==> config.mk <==
export PLATFORM = ihp-sg13g2
export DESIGN_NAME = mem_port_arbiter
export DESIGN_NICKNAME = d
export VERILOG_FILES = /design/src/rtl/mem_port_arbiter_pkg.sv /design/src/rtl/mem_port_arbiter_rr_picker.sv /design/src/rtl/mem_port_arbiter.sv
export SDC_FILE = /design/constraint.sdc
export NUM_CORES = 1
export LEC_CHECK = 0
export BUFFER_PORTS_ARGS = -buffer_cell sg13g2_buf_4
export CAP_MARGIN = 20
export CORE_ASPECT_RATIO = 0.5
export CORE_MARGIN = 20
export CORE_UTILIZATION = 43
export CTS_BUF_LIST = sg13g2_buf_8
export DETAILED_ROUTE_END_ITERATION = 10
export PLACE_DENSITY = 0.91
export SYNTH_ARGS = -nofsm -noshare
export SYNTH_HDL_FRONTEND = slang
export SYNTH_SLANG_ARGS = --single-unit
export TNS_END_PERCENT = 100
==> constraint.sdc <==
create_clock -name clock -period 1.7 [get_ports clock]
set_input_delay 0.51 -clock clock [delete_from_list [all_inputs] [get_ports clock]]
set_output_delay 0.51 -clock clock [all_outputs]
set_load 0.03 [all_outputs]
==> src/rtl/mem_port_arbiter_pkg.sv <==
// Shared widths, burst limit and FSM state type for the two-port memory arbiter.
package mem_port_arbiter_pkg;

  localparam int unsigned ADDR_WIDTH    = 12;
  localparam int unsigned DATA_WIDTH    = 32;
  localparam int unsigned SINGLE_ACCESS = 8;

  typedef enum logic {
    ST_IDLE  = 1'b0,
    ST_BURST = 1'b1
  } arb_state_t;

endpackage

==> src/rtl/mem_port_arbiter_rr_picker.sv <==
// Two-way winner select with round-robin pointer.
// Defining MEM_ARB_FIXED_PRIO_EN makes requester 0 always win and drops the pointer.
module rr_picker (
  input  logic       clk_i,
  input  logic       rst_ni,
  input  logic [1:0] req_i,
  input  logic       take_i,
  output logic       win_o
);

`ifdef MEM_ARB_FIXED_PRIO_EN
  logic unused_sig;
  assign unused_sig = ^{clk_i, rst_ni, take_i, req_i[1]};
  assign win_o      = ~req_i[0];
`else
  logic ptr_q, ptr_d;

  // ptr_q names the requester favoured on a tie; after a grant it points at the loser.
  assign win_o = req_i[1] & (~req_i[0] | ptr_q);
  assign ptr_d = take_i ? ~win_o : ptr_q;

  always_ff @(posedge clk_i or negedge rst_ni) begin
    if (!rst_ni) begin
      ptr_q <= 1'b0;
    end else begin
      ptr_q <= ptr_d;
    end
  end
`endif

endmodule

==> src/rtl/mem_port_arbiter.sv <==
// Burst arbiter sharing one memory port between the command path (0) and tile FSM (1).
// Build option MEM_ARB_FIXED_PRIO_EN selects fixed priority instead of round-robin.
module mem_port_arbiter #(
  parameter int unsigned ADDR_WIDTH = mem_port_arbiter_pkg::ADDR_WIDTH,
  parameter int unsigned DATA_WIDTH = mem_port_arbiter_pkg::DATA_WIDTH,
  parameter int unsigned MAX_BURST  = mem_port_arbiter_pkg::SINGLE_ACCESS
) (
  input  logic                    clock,
  input  logic                    reset_n,
  input  logic [1:0]              req,
  input  logic [1:0]              req_write,
  input  logic [2*ADDR_WIDTH-1:0] req_addr,
  input  logic [7:0]              req_len,
  input  logic [2*DATA_WIDTH-1:0] req_wdata,
  input  logic [DATA_WIDTH-1:0]   mem_rdata,
  output logic [1:0]              grant,
  output logic [2:0]              beat_idx,
  output logic [ADDR_WIDTH-1:0]   mem_addr,
  output logic [DATA_WIDTH-1:0]   mem_data,
  output logic                    mem_read,
  output logic                    mem_write,
  output logic [1:0]              rd_valid,
  output logic [DATA_WIDTH-1:0]   rd_data,
  output logic [2:0]              rd_idx,
  output logic [1:0]              done
);
  import mem_port_arbiter_pkg::*;

  arb_state_t            state_q, state_d;
  logic                  owner_q, owner_d;
  logic                  write_q, write_d;
  logic [ADDR_WIDTH-1:0] base_q, base_d;
  logic [2:0]            last_q, last_d;
  logic [2:0]            beat_q, beat_d;
  logic [1:0]            rd_valid_q, rd_valid_d;
  logic [2:0]            rd_idx_q, rd_idx_d;

  logic                  win;
  logic                  take;
  logic [3:0]            len_sel;
  logic [3:0]            eff_len;

  rr_picker u_picker (
    .clk_i  (clock),
    .rst_ni (reset_n),
    .req_i  (req),
    .take_i (take),
    .win_o  (win)
  );

  always_comb begin
    state_d    = state_q;
    owner_d    = owner_q;
    write_d    = write_q;
    base_d     = base_q;
    last_d     = last_q;
    beat_d     = beat_q;
    rd_valid_d = '0;
    rd_idx_d   = rd_idx_q;
    take       = 1'b0;
    grant      = '0;
    done       = '0;
    mem_addr   = '0;
    mem_data   = '0;
    mem_read   = 1'b0;
    mem_write  = 1'b0;

    len_sel = win ? req_len[7:4] : req_len[3:0];
    if (len_sel == 4'd0) begin
      eff_len = 4'd1;
    end else if (32'(len_sel) > MAX_BURST) begin
      eff_len = 4'(MAX_BURST);
    end else begin
      eff_len = len_sel;
    end

    case (state_q)
      ST_IDLE: begin
        if (req != 2'b00) begin
          take    = 1'b1;
          owner_d = win;
          write_d = win ? req_write[1] : req_write[0];
          base_d  = win ? req_addr[ADDR_WIDTH +: ADDR_WIDTH] : req_addr[0 +: ADDR_WIDTH];
          last_d  = 3'(eff_len - 4'd1);
          beat_d  = '0;
          state_d = ST_BURST;
        end
      end
      ST_BURST: begin
        grant[owner_q] = 1'b1;
        mem_addr       = base_q + ADDR_WIDTH'(beat_q);
        mem_data       = owner_q ? req_wdata[DATA_WIDTH +: DATA_WIDTH]
                                 : req_wdata[0 +: DATA_WIDTH];
        mem_write      = write_q;
        mem_read       = ~write_q;
        if (!write_q) begin
          rd_valid_d[owner_q] = 1'b1;
          rd_idx_d            = beat_q;
        end
        if (beat_q == last_q) begin
          done[owner_q] = 1'b1;
          beat_d        = '0;
          state_d       = ST_IDLE;
        end else begin
          beat_d = beat_q + 3'd1;
        end
      end
      default: state_d = ST_IDLE;
    endcase
  end

  always_ff @(posedge clock or negedge reset_n) begin
    if (!reset_n) begin
      state_q    <= ST_IDLE;
      owner_q    <= 1'b0;
      write_q    <= 1'b0;
      base_q     <= '0;
      last_q     <= '0;
      beat_q     <= '0;
      rd_valid_q <= '0;
      rd_idx_q   <= '0;
    end else begin
      state_q    <= state_d;
      owner_q    <= owner_d;
      write_q    <= write_d;
      base_q     <= base_d;
      last_q     <= last_d;
      beat_q     <= beat_d;
      rd_valid_q <= rd_valid_d;
      rd_idx_q   <= rd_idx_d;
    end
  end

  // Memory returns read data one cycle after the beat, i.e. in the rd_valid cycle,
  // so the word is forwarded directly alongside the registered strobe and index.
  assign rd_valid = rd_valid_q;
  assign rd_idx   = rd_idx_q;
  assign rd_data  = (rd_valid_q != 2'b00) ? mem_rdata : '0;
  assign beat_idx = beat_q;

endmodule

* Word level (Yosys, flattened, before mapping) *
Index checks and enable logic that the tools add are counted.
W data, S select, Z words.

word-level totals
  bits of input ports = 134
  register bits = 27
  output and inout port bits = 90
  logic and storage cells = 54

cells by class
  equal/unequal tests = 2
  mux-type cells = 25
  bitwise logic cells = 6
  $lt $le $gt $ge = 3
  add/subtract/negate cells = 3
  reductions and logical operators = 6

operators with widths
  operator               count
  $mux W32               3
  $mux W12               2
  $add A12 B3 Y12        1
  $mux W3                4
  $mux W2                5
  $mux W1                7
  $pmux W3 S2            1
  $gt A4 B4 Y1 const B   1
  $logic_not A4 Y1       1
  $mux W4                1
  $not A1 Y1             4
  $reduce_and A2 Y1      2
  $reduce_bool A2 Y1     2
  $add A3 B1 Y3 const B  1
  $eq A3 B3 Y1           1
  $sub A3 B1 Y3 const B  1
  $lt A1 B2 Y1 const B   1
  $ne A2 B2 Y1 const B   1
  $pmux W1 S2            1
  $and A1 B1 Y1          1
  $demux W1 S1           1
  $ge A1 B1 Y1 const B   1
  $logic_and A1 B1 Y1    1
  $or A1 B1 Y1           1

* Logic depth before layout (Yosys ltp) *
Gate-level depths: netlist (run 1).

  word-level depth = 8
  gate-level depth with buffers = 6

* Hierarchy *
Synthesis (run 1) repeated with hierarchy kept, for this count alone.

second synthesis, totals
  cell total of the unflattened synthesis = 358
  area total of the unflattened synthesis = 4263.8 sq um

by module, submodules not included
  module            cells each  instances  seq. area each (sq um)  area an instance (sq um)
  mem_port_arbiter  352         1          1273.7                  4171.3
  rr_picker         6           1          49.0                    92.5

* Worst setup path after synthesis (run 1) *
OpenSTA, ideal clock, no wires.

  kind = reg-to-output
  from = register beat_q[0] (netlist: beat_idx[0])
  to = output port mem_addr[4]
  setup slack = 62 ps
  stages on the path, launching flop included = 7
  data required time = 1190 ps
  arrival = 1128 ps
  cells stage by stage = dfrbpq_1 > buf_8 > and2_2 > a221oi_1 > buf_4 > or3_2 > a21oi_1

between the ends
  cells in the longest elaborated chain, start to end = 2

ends and longest elaborated chain
  what                    line                     RTL
  start, declared         mem_port_arbiter.sv:34   logic [2:0] beat_q, beat_d;
  start signal, assigned  mem_port_arbiter.sv:128  beat_q <= beat_d;
  $add A12 B3 Y12         mem_port_arbiter.sv:91   mem_addr = base_q + ADDR_WIDTH'(beat_q);
  $mux W12                mem_port_arbiter.sv:77   case (state_q)
  end, declared           mem_port_arbiter.sv:18   output logic [ADDR_WIDTH-1:0] mem_addr,

Every way passes these cells.

* Worst setup path after layout (run 1) *
  from = register base_q[0]
  to = output port mem_addr[6]

between the ends
  cells in the longest elaborated chain, start to end = 2

ends and longest elaborated chain
  what                    line                     RTL
  start, declared         mem_port_arbiter.sv:32   logic [ADDR_WIDTH-1:0] base_q, base_d;
  start signal, assigned  mem_port_arbiter.sv:126  base_q <= base_d;
  $add A12 B3 Y12         mem_port_arbiter.sv:91
  $mux W12                mem_port_arbiter.sv:77

Every way passes these cells.

==> impl_results.md, run 1 <==
* Worst stage delay on the critical path at 0.21 ns
* Syn_area_per_cell at 12.0 um^2
* CP Max Fanout at 7
* Htree depth at 2
* Hold WS at 0.288 ns
* Pins over their fanout limit at 0
* Worst setup EP type: primary output
* Core ar. at 9700 um^2
* Placed Cells at 604
* Reg2reg end: beat_idx[1]$_DFFE_PN0P_
* Worst-path cell chain: and2_2 -> a221oi_1 -> buf_4 -> buf_1 -> nor4_2 -> mux2_1 -> buf_4
* Clock Power Share at 6.4%
* Post-detailed-route count of antenna-violating nets at 0
* Final Max Tran Viols at 0
* Sw Pwr at 2600 uW
* Comb power frac at 68.7%
* Initial antenna violation count at 0
* Hold Crit Class: flip-flop to flip-flop
* Run status: finished with violations
* Initial Util at 45.2%
* Post-layout net count at 767
* VDD IR-drop max at 14.0 mV
* Commonest non-fill, non-tap cell in the layout: buf_4
* Hold_sp: rd_idx[1]$_DFFE_PN0P_
* Period minus WS final at 1.72 ns
* # rows at 18
* Hold buffers post-CTS at 0
* Final TNS setup at -0.0764 ns
* DRC Markers at 0
* Worst path top cell family by delay: buffers and inverters
* Share of post-route cells with drive strength above 1 at 39.6%
* Total CTS buffers at 5
* Critical Path Start: base_q[0]$_DFFE_PN0P_
* Area grow syn2layout at 84.2%
* Worst EP arrival at 1.21 ns
* Cell-internal power at 3200 uW
* Mapped Area at 4390 um^2
* CP Launch Type: flip-flop
* DR pass1 iterations at 4
* Sequential-to-total area share from yosys stat at 30.2%
* Slew margin rel. at 85.5%
* Net Sw Frac at 44.9%
* Root buf cell: buf_8
* RSZ-0062 raised after global routing: true
* Setup Skew at 0.000547 ns
* WHS Endpoint: rd_idx[1]$_DFFE_PN0P_
* Vias in the first global route at 3293
* Buffers on Ports at 223
* Worst-Margin Slew at 0.364 ns
* Die height at 111 um
* Via density per instance at 5.51
* Failing checks: negative setup slack
* Post-synthesis cell type count at 31
* WL final at 18.9 mm
* WP data required at 1.19 ns
* Critical path's most frequent cell: buf_4
* Diodes inserted at 0
* Worst r2r src: beat_idx[1]$_DFFE_PN0P_
* CTS tree: done
* GR Util All Layers at 11.6%
* I/O Pins at 224
* Period utilization at 101%
* Global-route wire length before repair at 26.2 mm
* 1st-iter DRT viols at 186
* HPWL Detailed at 16.2 mm
* Pleak at 0.189 uW
* Hold Fails Final Rpt at 0
* Die Span X at 183 um
* Clk Latency, worst-skew pair at 0.14 ns
* R2R cell count at 14
* Syn nets at 500
* Final Non-Filler Cells at 632
* Hold Crit Depth at 2
* CTS sink cnt at 27
* CP bufs+invs at 3
* Slowest cell on crit path: mux2_1
* Crit Path Class: flip-flop to primary output
* Die area at 20400 um^2
* Highest-count cells in the layout ignoring fill and taps: 223 x buf_4, 80 x nand2_1, 59 x buf_1
* Vias at 3482
* Clk buf depth at 2
* GP Congestion at 0.701
* Flop pwr share at 24.8%
* Pin count of the biggest net entering global routing at 9
* Gr ovfl total at 0
* Number of synthesized register bits at 27
* Final setup margin at -0.0219 ns
* Max_cap viols at 0
* Mapped Cells at 366
* R2R Setup Slk at 0.11 ns
* Ys flop type: dfrbpq_1
* Synth warn at 1
* Worst-path clk slew at 0.03 ns
* WL/cell at 29.9 um
* PwrDens at 718 nW/um^2
* Setup violators final at 6
* Maximum clock frequency at 581 MHz
* Tapcells at 0
[per-layer routing]
layer   GRT usage [%]  vias to the layer above  wire length, um
Metal1              -                     1752                -
Metal5          0.445                        -              230
Metal4          0.612                       18              851
Metal2           27.7                     1583             8860
Metal3           18.8                      129             8930
[flip-flops by register name (all words and copies together), names as in the netlist]
register,cells
base_q,12
beat_idx,3
last_q,3
owner_q,1
rd_idx,3
rd_valid,2
state_q,1
u_picker.ptr_q,1
write_q,1
[cell usage after synthesis, types with 3 or more instances]
master | count | area share, %
mux2_1 | 10 | 4.1
nand3_1 | 4 | 0.83
nand4_1 | 4 | 0.99
a21o_1 | 14 | 4.1
dfrbpq_1 | 27 | 30
nor3_1 | 4 | 0.83
nor2b_1 | 32 | 6.6
nor2_1 | 20 | 3.3
nand2_1 | 80 | 13
nor3_2 | 3 | 1.1
o21ai_1 | 38 | 7.9
a21oi_1 | 39 | 8.1
a22oi_1 | 3 | 0.74
buf_1 | 23 | 3.8
inv_1 | 26 | 3.2
xnor2_1 | 6 | 2.0
or2_1 | 3 | 0.62
and2_1 | 9 | 1.9
[cells by family after synthesis]
group                     synth area share (%)
AOI/OAI and AO/OA                         21.1
xor gates and xnor gates                  2.32
buffers and inverters                     9.19
DFF                                       30.2
muxes                                     4.14
and+or+nand+nor                           33.1
[power by group through the flow]
stage               sequential (uW)  combinational, uW  clock, uW
detailed placement             1430               3770          0
CTS                            1420               3830        373
global route                   1460               4250        394
floorplan                      1440               2020          0
global placement               1410               3720          0
finish                         1440               3990        373
[worst reg2reg max path: stages, from the launching register on]
cell and delay, ns:
dfrbpq_2 0.20, buf_1 0.18, xnor2_1 0.14, nand3_1 0.10, buf_4 0.10, buf_1 0.07, buf_1 0.06, buf_1 0.07
buf_1 0.07, buf_1 0.06, buf_1 0.06, buf_1 0.06, buf_1 0.10, nand4_1 0.07, nand3_1 0.12
[layout make-up]
cell class                      count  area (um^2)
Clock buffer                        5          118
Sequential cell                    27         1330
Inverter                           26          142
Fill cell                         394         1620
Clock inverter                      1         5.44
Timing Repair Buffer              289         3800
Multi-Input combinational cell    284         2680
[metrics by stage]
| step | total power [uW] | setup slack [ns] | utilization [%] | cell area (um^2) |
|---|---|---|---|---|
| 6_report | 5800 | -0.0219 | 83.3 | 8080 |
| 3_3_place_gp | 5130 | 0.129 | 79.5 | 7710 |
| 4_1_cts | 5620 | -0.00151 | 81.4 | 7890 |
| 2_1_floorplan | 3460 | 0.0623 | - | 4390 |
| 5_1_grt | 6100 | -0.110 | 83.3 | 8080 |
| 3_5_place_dp | 5190 | 0.101 | 79.5 | 7710 |
[worst max path at each step]
stage	cells after the start	endpoint
after floorplan	6	mem_addr[4]
after global placement	5	mem_addr[11]
after detailed placement	7	mem_addr[4]
after CTS	6	mem_addr[6]
after global routing	7	mem_addr[3]
final	7	mem_addr[6]
[what timing repair did]
action                     4_1_cts  5_1_grt
pin swaps                        2       10
setup endpoints to repair        4       11
gates resized for setup          4       10
setup buffers                    6       16
hold endpoints to repair         0        0
(Power assumes the default switching activity.)
==> inputs of run 2 (changes only) <==
- CELL_PAD_IN_SITES_DETAIL_PLACEMENT: not set -> 0
- CELL_PAD_IN_SITES_GLOBAL_PLACEMENT: not set -> 1
- CORE_UTILIZATION: 43 -> 29
==> impl_results.md, run 2 (synthesized netlist as in run 1, its figures left out) <==
* Run status: finished with violations
* Failing checks: negative setup slack
* Commonest non-fill, non-tap cell in the layout: buf_4
* Worst-path cell chain: and2_2 -> a221oi_1 -> buf_2 -> buf_2 -> nor4_2 -> mux2_1 -> buf_4
* Hold Crit Class: flip-flop to flip-flop
* WL final at 16.8 mm
* Hold WS at 0.286 ns
* Initial antenna violation count at 0
* Diodes inserted at 0
* DRC Markers at 0
* Worst setup EP type: primary output
* Period minus WS final at 1.72 ns
* Pins over their fanout limit at 0
* Crit Path Class: flip-flop to primary output
* Worst-path clk slew at 0.03 ns
* Setup Skew at 0.00292 ns
* Slowest cell on crit path: mux2_1
* Vias at 3171
* Period utilization at 101%
* Total CTS buffers at 5
* Top reg by flops: base_q
* Worst EP arrival at 1.21 ns
* WP data required at 1.19 ns
* VDD IR-drop max at 9.92 mV
* Post-layout net count at 756
* Metal2 WL at 9.57 mm
* Worst path top cell family by delay: buffers and inverters
* PwrDens at 700 nW/um^2
* Slew margin rel. at 86.5%
* Root buf cell: buf_8
* HPWL Detailed at 15.1 mm
* Critical path's most frequent cell: buf_2
* DR WL Metal3 at 7.07 mm
* Final setup margin at -0.0169 ns
* Max reg flops at 12
* Hold Fails Final Rpt at 0
* Initial Util at 30.4%
* Total power at 5560 uW
* Clk buf depth at 2
* Share of post-route cells with drive strength above 1 at 39.6%
* Buffers on Ports at 223
* Final Non-Filler Cells at 621
* WL/cell at 27.0 um
* Gr ovfl total at 0
* I/O Pins at 224
* Maximum clock frequency at 582 MHz
* Wire length on Metal4 at 145 um
* Die Span X at 214 um
* Core ar. at 14400 um^2
* DR pass1 iterations at 4
* Vias in the first global route at 3338
* Die height at 127 um
* Clk Latency, worst-skew pair at 0.14 ns
* Worst-Margin Slew at 0.338 ns
* Final Max Tran Viols at 0
* Global-route wire length before repair at 24.5 mm
* Hold buffers post-CTS at 0
* Highest-count cells in the layout ignoring fill and taps: 225 x buf_4, 80 x nand2_1, 49 x buf_1
* # rows at 22
* Via density per instance at 5.11
* Worst stage delay on the critical path at 0.20 ns
* Layout Utilization at 55.1%
* CP Max Fanout at 4
* Area grow syn2layout at 81.0%
* 1st-iter DRT viols at 181
* Htree depth at 2
* Die area at 27200 um^2
* GR Util All Layers at 7.91%
* RSZ-0062 raised after global routing: true
* CP Launch Type: flip-flop
* Tapcells at 0
* Max_cap viols at 0
* Final TNS setup at -0.0169 ns
* Placed Cells at 608
* GP Congestion at 0.533
* CTS tree: done
* Post-detailed-route count of antenna-violating nets at 0
* CTS sink cnt at 27
* Pin count of the biggest net entering global routing at 9
* Setup violators final at 1
* CP bufs+invs at 3
* Pleak at 0.479 uW
==> run 2: cell count changes in the layout (fill, tap and decap cells not counted) <==
cell	before	now
buf_1	59	49
buf_2	2	3
buf_4	223	225
buf_8	10	6
dfrbpq_1	23	25
dfrbpq_2	4	2
nor4_1	0	1
nor4_2	3	2
==> run 2: worst paths after layout <==
path	startpoint	end	slack [ns]	depth (start not counted)
hold / removal	rd_idx[1]$_DFFE_PN0P_	rd_idx[1]$_DFFE_PN0P_	0.29	2
min in group asynchronous	reset_n	base_q[0]$_DFFE_PN0P_	0.59	1
setup / recovery	base_q[0]$_DFFE_PN0P_	mem_addr[10]	-0.02	7
max in group asynchronous	reset_n	last_q[1]$_DFFE_PN0P_	0.82	2
hold reg to reg	rd_idx[1]$_DFFE_PN0P_	rd_idx[1]$_DFFE_PN0P_	0.29	2
setup reg to reg	state_q$_DFF_PN0_	base_q[3]$_DFFE_PN0P_	0.31	7
==> run 2: cell type report <==
cell class	count	area [um^2]
clock buffer	5	118
clock inverter	1	5.44
inverter	26	142
sequential	27	1330
fill	832	6470
timing repair buffer	278	3670
multi-input combinational	284	2670
==> run 2: tightest hold or removal path: stages, from the launching register on <==
cell and delay [ns]:
dfrbpq_1 0.18, nand2_1 0.04, o21ai_1 0.04
==> run 2: repair_timing <==
action                     CTS  global route
setup buffers                2             5
setup endpoints to repair    8            11
gates resized for setup      2             5
pin swaps                    3             7
hold endpoints to repair     0             0
==> run 2: where the power goes <==
part | internal [uW] | switching, uW
clock | 219 | 140
combinational | 1620 | 2180
sequential | 1260 | 144
==> run 2: metrics by stage <==
stage	area, um^2	setup slack, ns
CTS	7870	0.00383
floorplan	4390	0.0623
detailed placement	7720	0.0452
global placement	7720	0.0585
finish	7940	-0.0169
global route	7940	-0.0820
==> run 2: layer usage <==
layer	track usage [%]	vias to the layer above	part of all wire [%]
Metal5	0	-	0
Metal1	-	1727	-
Metal3	12.0	24	42
Metal4	0	0	0.86
Metal2	20.7	1420	57
==> inputs of run 3 (changes only) <==
- MAX_ROUTING_LAYER: not set -> Metal4
==> impl_results.md, run 3 (synthesized netlist as in run 1, its figures left out) <==
* Flop pwr share at 25.2%
* Worst EP arrival at 1.20 ns
* Maximum clock frequency at 583 MHz
* Hold buffers post-CTS at 0
* Via density per instance at 5.10
* Tapcells at 0
* Multi-input logic area at 2670 um^2
* Area grow syn2layout at 81.0%
* CTS sink cnt at 27
* # rows at 22
* Share of post-route cells with drive strength above 1 at 39.8%
* Worst r2r src: state_q$_DFF_PN0_
* Gr busiest metal: Metal2
* Worst setup EP type: primary output
* Worst Setup EP: mem_addr[10]
* Comb power frac at 68.3%
* Hold Crit Class: flip-flop to flip-flop
* Commonest non-fill, non-tap cell in the layout: buf_4
* Final setup margin at -0.0146 ns
* Die height at 127 um
* R2R Setup Slk at 0.30 ns
* Sw Pwr at 2470 uW
* Total CTS buffers at 5
* Hold WS at 0.286 ns
* HPWL Detailed at 15.1 mm
* Initial antenna violation count at 0
* Setup violators final at 1
* Reg2reg end: base_q[6]$_DFFE_PN0P_
* Cell-internal power at 3100 uW
* CTS tree: done
* Initial Util at 30.4%
* Metal4 Use GR at 0%
* WL/cell at 27.0 um
* Hold Crit Depth at 2
* Placed Cells at 608
* Period minus WS final at 1.71 ns
* Failing checks: negative setup slack
* Period utilization at 101%
* Max_cap viols at 0
* Worst stage delay on the critical path at 0.20 ns
* Die Span X at 214 um
* Pin count of the biggest net entering global routing at 9
* Hold Fails Final Rpt at 0
* CP Max Fanout at 4
* Clock Power Share at 6.5%
* Fillers at 831
* Gr ovfl total at 0
* Root buf cell: buf_8
* Clk Latency, worst-skew pair at 0.14 ns
* Pins over their fanout limit at 0
* RSZ-0062 raised after global routing: true
* Setup Skew at 0.00300 ns
* VDD IR-drop max at 9.95 mV
* I/O Pins at 224
* DRC Markers at 0
* Net Sw Frac at 44.3%
* Clk buf depth at 2
* Pre-CTS setup slack at 0.0452 ns
* Worst-path clk slew at 0.03 ns
* Sequential standard cell area at 1330 um^2
* Core ar. at 14400 um^2
* Layout Utilization at 55.1%
* Slowest cell on crit path: mux2_1
* Pleak at 0.479 uW
* Run status: finished with violations
* Max reg flops at 12
* Crit Path Class: flip-flop to primary output
* Critical Path Start: base_q[0]$_DFFE_PN0P_
* CP Depth at 7
* Critical path's most frequent cell: buf_2
* Metal3 usage in global routing at 12.0%
* Metal2 Use GR at 20.8%
* Slew margin rel. at 86.5%
* CP bufs+invs at 3
* DR pass1 iterations at 4
* GR Util All Layers at 11.0%
* CP Launch Type: flip-flop
* Highest-count cells in the layout ignoring fill and taps: 225 x buf_4, 80 x nand2_1, 48 x buf_1
* Post-layout net count at 756
* WL final at 16.8 mm
* Top reg by flops: base_q
* Post-detailed-route count of antenna-violating nets at 0
* Worst-path cell chain: and2_2 -> a221oi_1 -> buf_2 -> buf_2 -> nor4_2 -> mux2_1 -> buf_4
* Final Max Tran Viols at 0
* Final TNS setup at -0.0146 ns
* 1st-iter DRT viols at 155
* Vias at 3169
* R2R cell count at 7
* Diodes inserted at 0
* PwrDens at 701 nW/um^2
* Worst-Margin Slew at 0.339 ns
* Global-route wire length before repair at 24.6 mm
* WP data required at 1.19 ns
* Final Non-Filler Cells at 621
* Buffers on Ports at 223
* Die area at 27200 um^2
* Worst path top cell family by delay: buffers and inverters
* Vias in the first global route at 3379
* Htree depth at 2
* GP Congestion at 0.662
==> run 3: cell types whose count changed in the layout (fill, tap and decap cells not counted) <==
cell   previous run  this run
buf_1            49        48
buf_2             3         4
==> run 3: worst min path at each step <==
stage	from	end	slack, ns
finish	rd_idx[1]$_DFFE_PN0P_	rd_idx[1]$_DFFE_PN0P_	0.29
global route	rd_idx[1]$_DFFE_PN0P_	rd_idx[1]$_DFFE_PN0P_	0.32
CTS	rd_idx[0]$_DFFE_PN0P_	rd_idx[0]$_DFFE_PN0P_	0.29
detailed placement	rd_idx[1]$_DFFE_PN0P_	rd_idx[1]$_DFFE_PN0P_	0.28
global placement	rd_idx[0]$_DFFE_PN0P_	rd_idx[0]$_DFFE_PN0P_	0.28
floorplan	u_picker.ptr_q$_DFFE_PN0P_	u_picker.ptr_q$_DFFE_PN0P_	0.27
==> run 3: power by group through the flow <==
| stage | combinational (uW) | sequential, uW | clock, uW |
|---|---|---|---|
| after floorplan | 2020 | 1440 | 0 |
| after global placement | 3750 | 1400 | 0 |
| final | 3800 | 1400 | 361 |
| after detailed placement | 3760 | 1410 | 0 |
| after global routing | 4110 | 1430 | 384 |
| after CTS | 3810 | 1400 | 365 |
==> run 3: through the flow <==
| stage | instance area [um^2] | power [uW] |
|---|---|---|
| 2_1_floorplan | 4390 | 3460 |
| 3_3_place_gp | 7720 | 5150 |
| 3_5_place_dp | 7720 | 5170 |
| 4_1_cts | 7870 | 5570 |
| 5_1_grt | 7940 | 5920 |
| 6_report | 7940 | 5570 |
==> run 3: repair_timing <==
item	CTS	global route
gates resized for setup	2	6
endpoints found under the setup margin	8	11
pin swaps	3	7
setup buffers	2	5
==> run 3: worst reg2reg max path: stages (launching register included) <==
cell	delay, ns
dfrbpq_1	0.19
inv_1	0.13
buf_2	0.16
buf_1	0.12
nand3_1	0.30
buf_4	0.19
o21ai_1	0.10
a21o_1	0.09
==> run 3: area by class of cell <==
type                    instances  share of cell area [%]
clock inverters                 1                  0.0686
repair buffers                278                    46.3
flip-flops and latches         27                    16.7
multi-input cells             284                    33.7
clock buffers                   5                    1.49
inverters                      26                    1.78
==> run 3: layer usage <==
layer / wire length, um / part of all wire, %
Metal3: 7130 / 42
Metal4: 110 / 0.65
Metal2: 9560 / 57
Metal5: 0 / 0
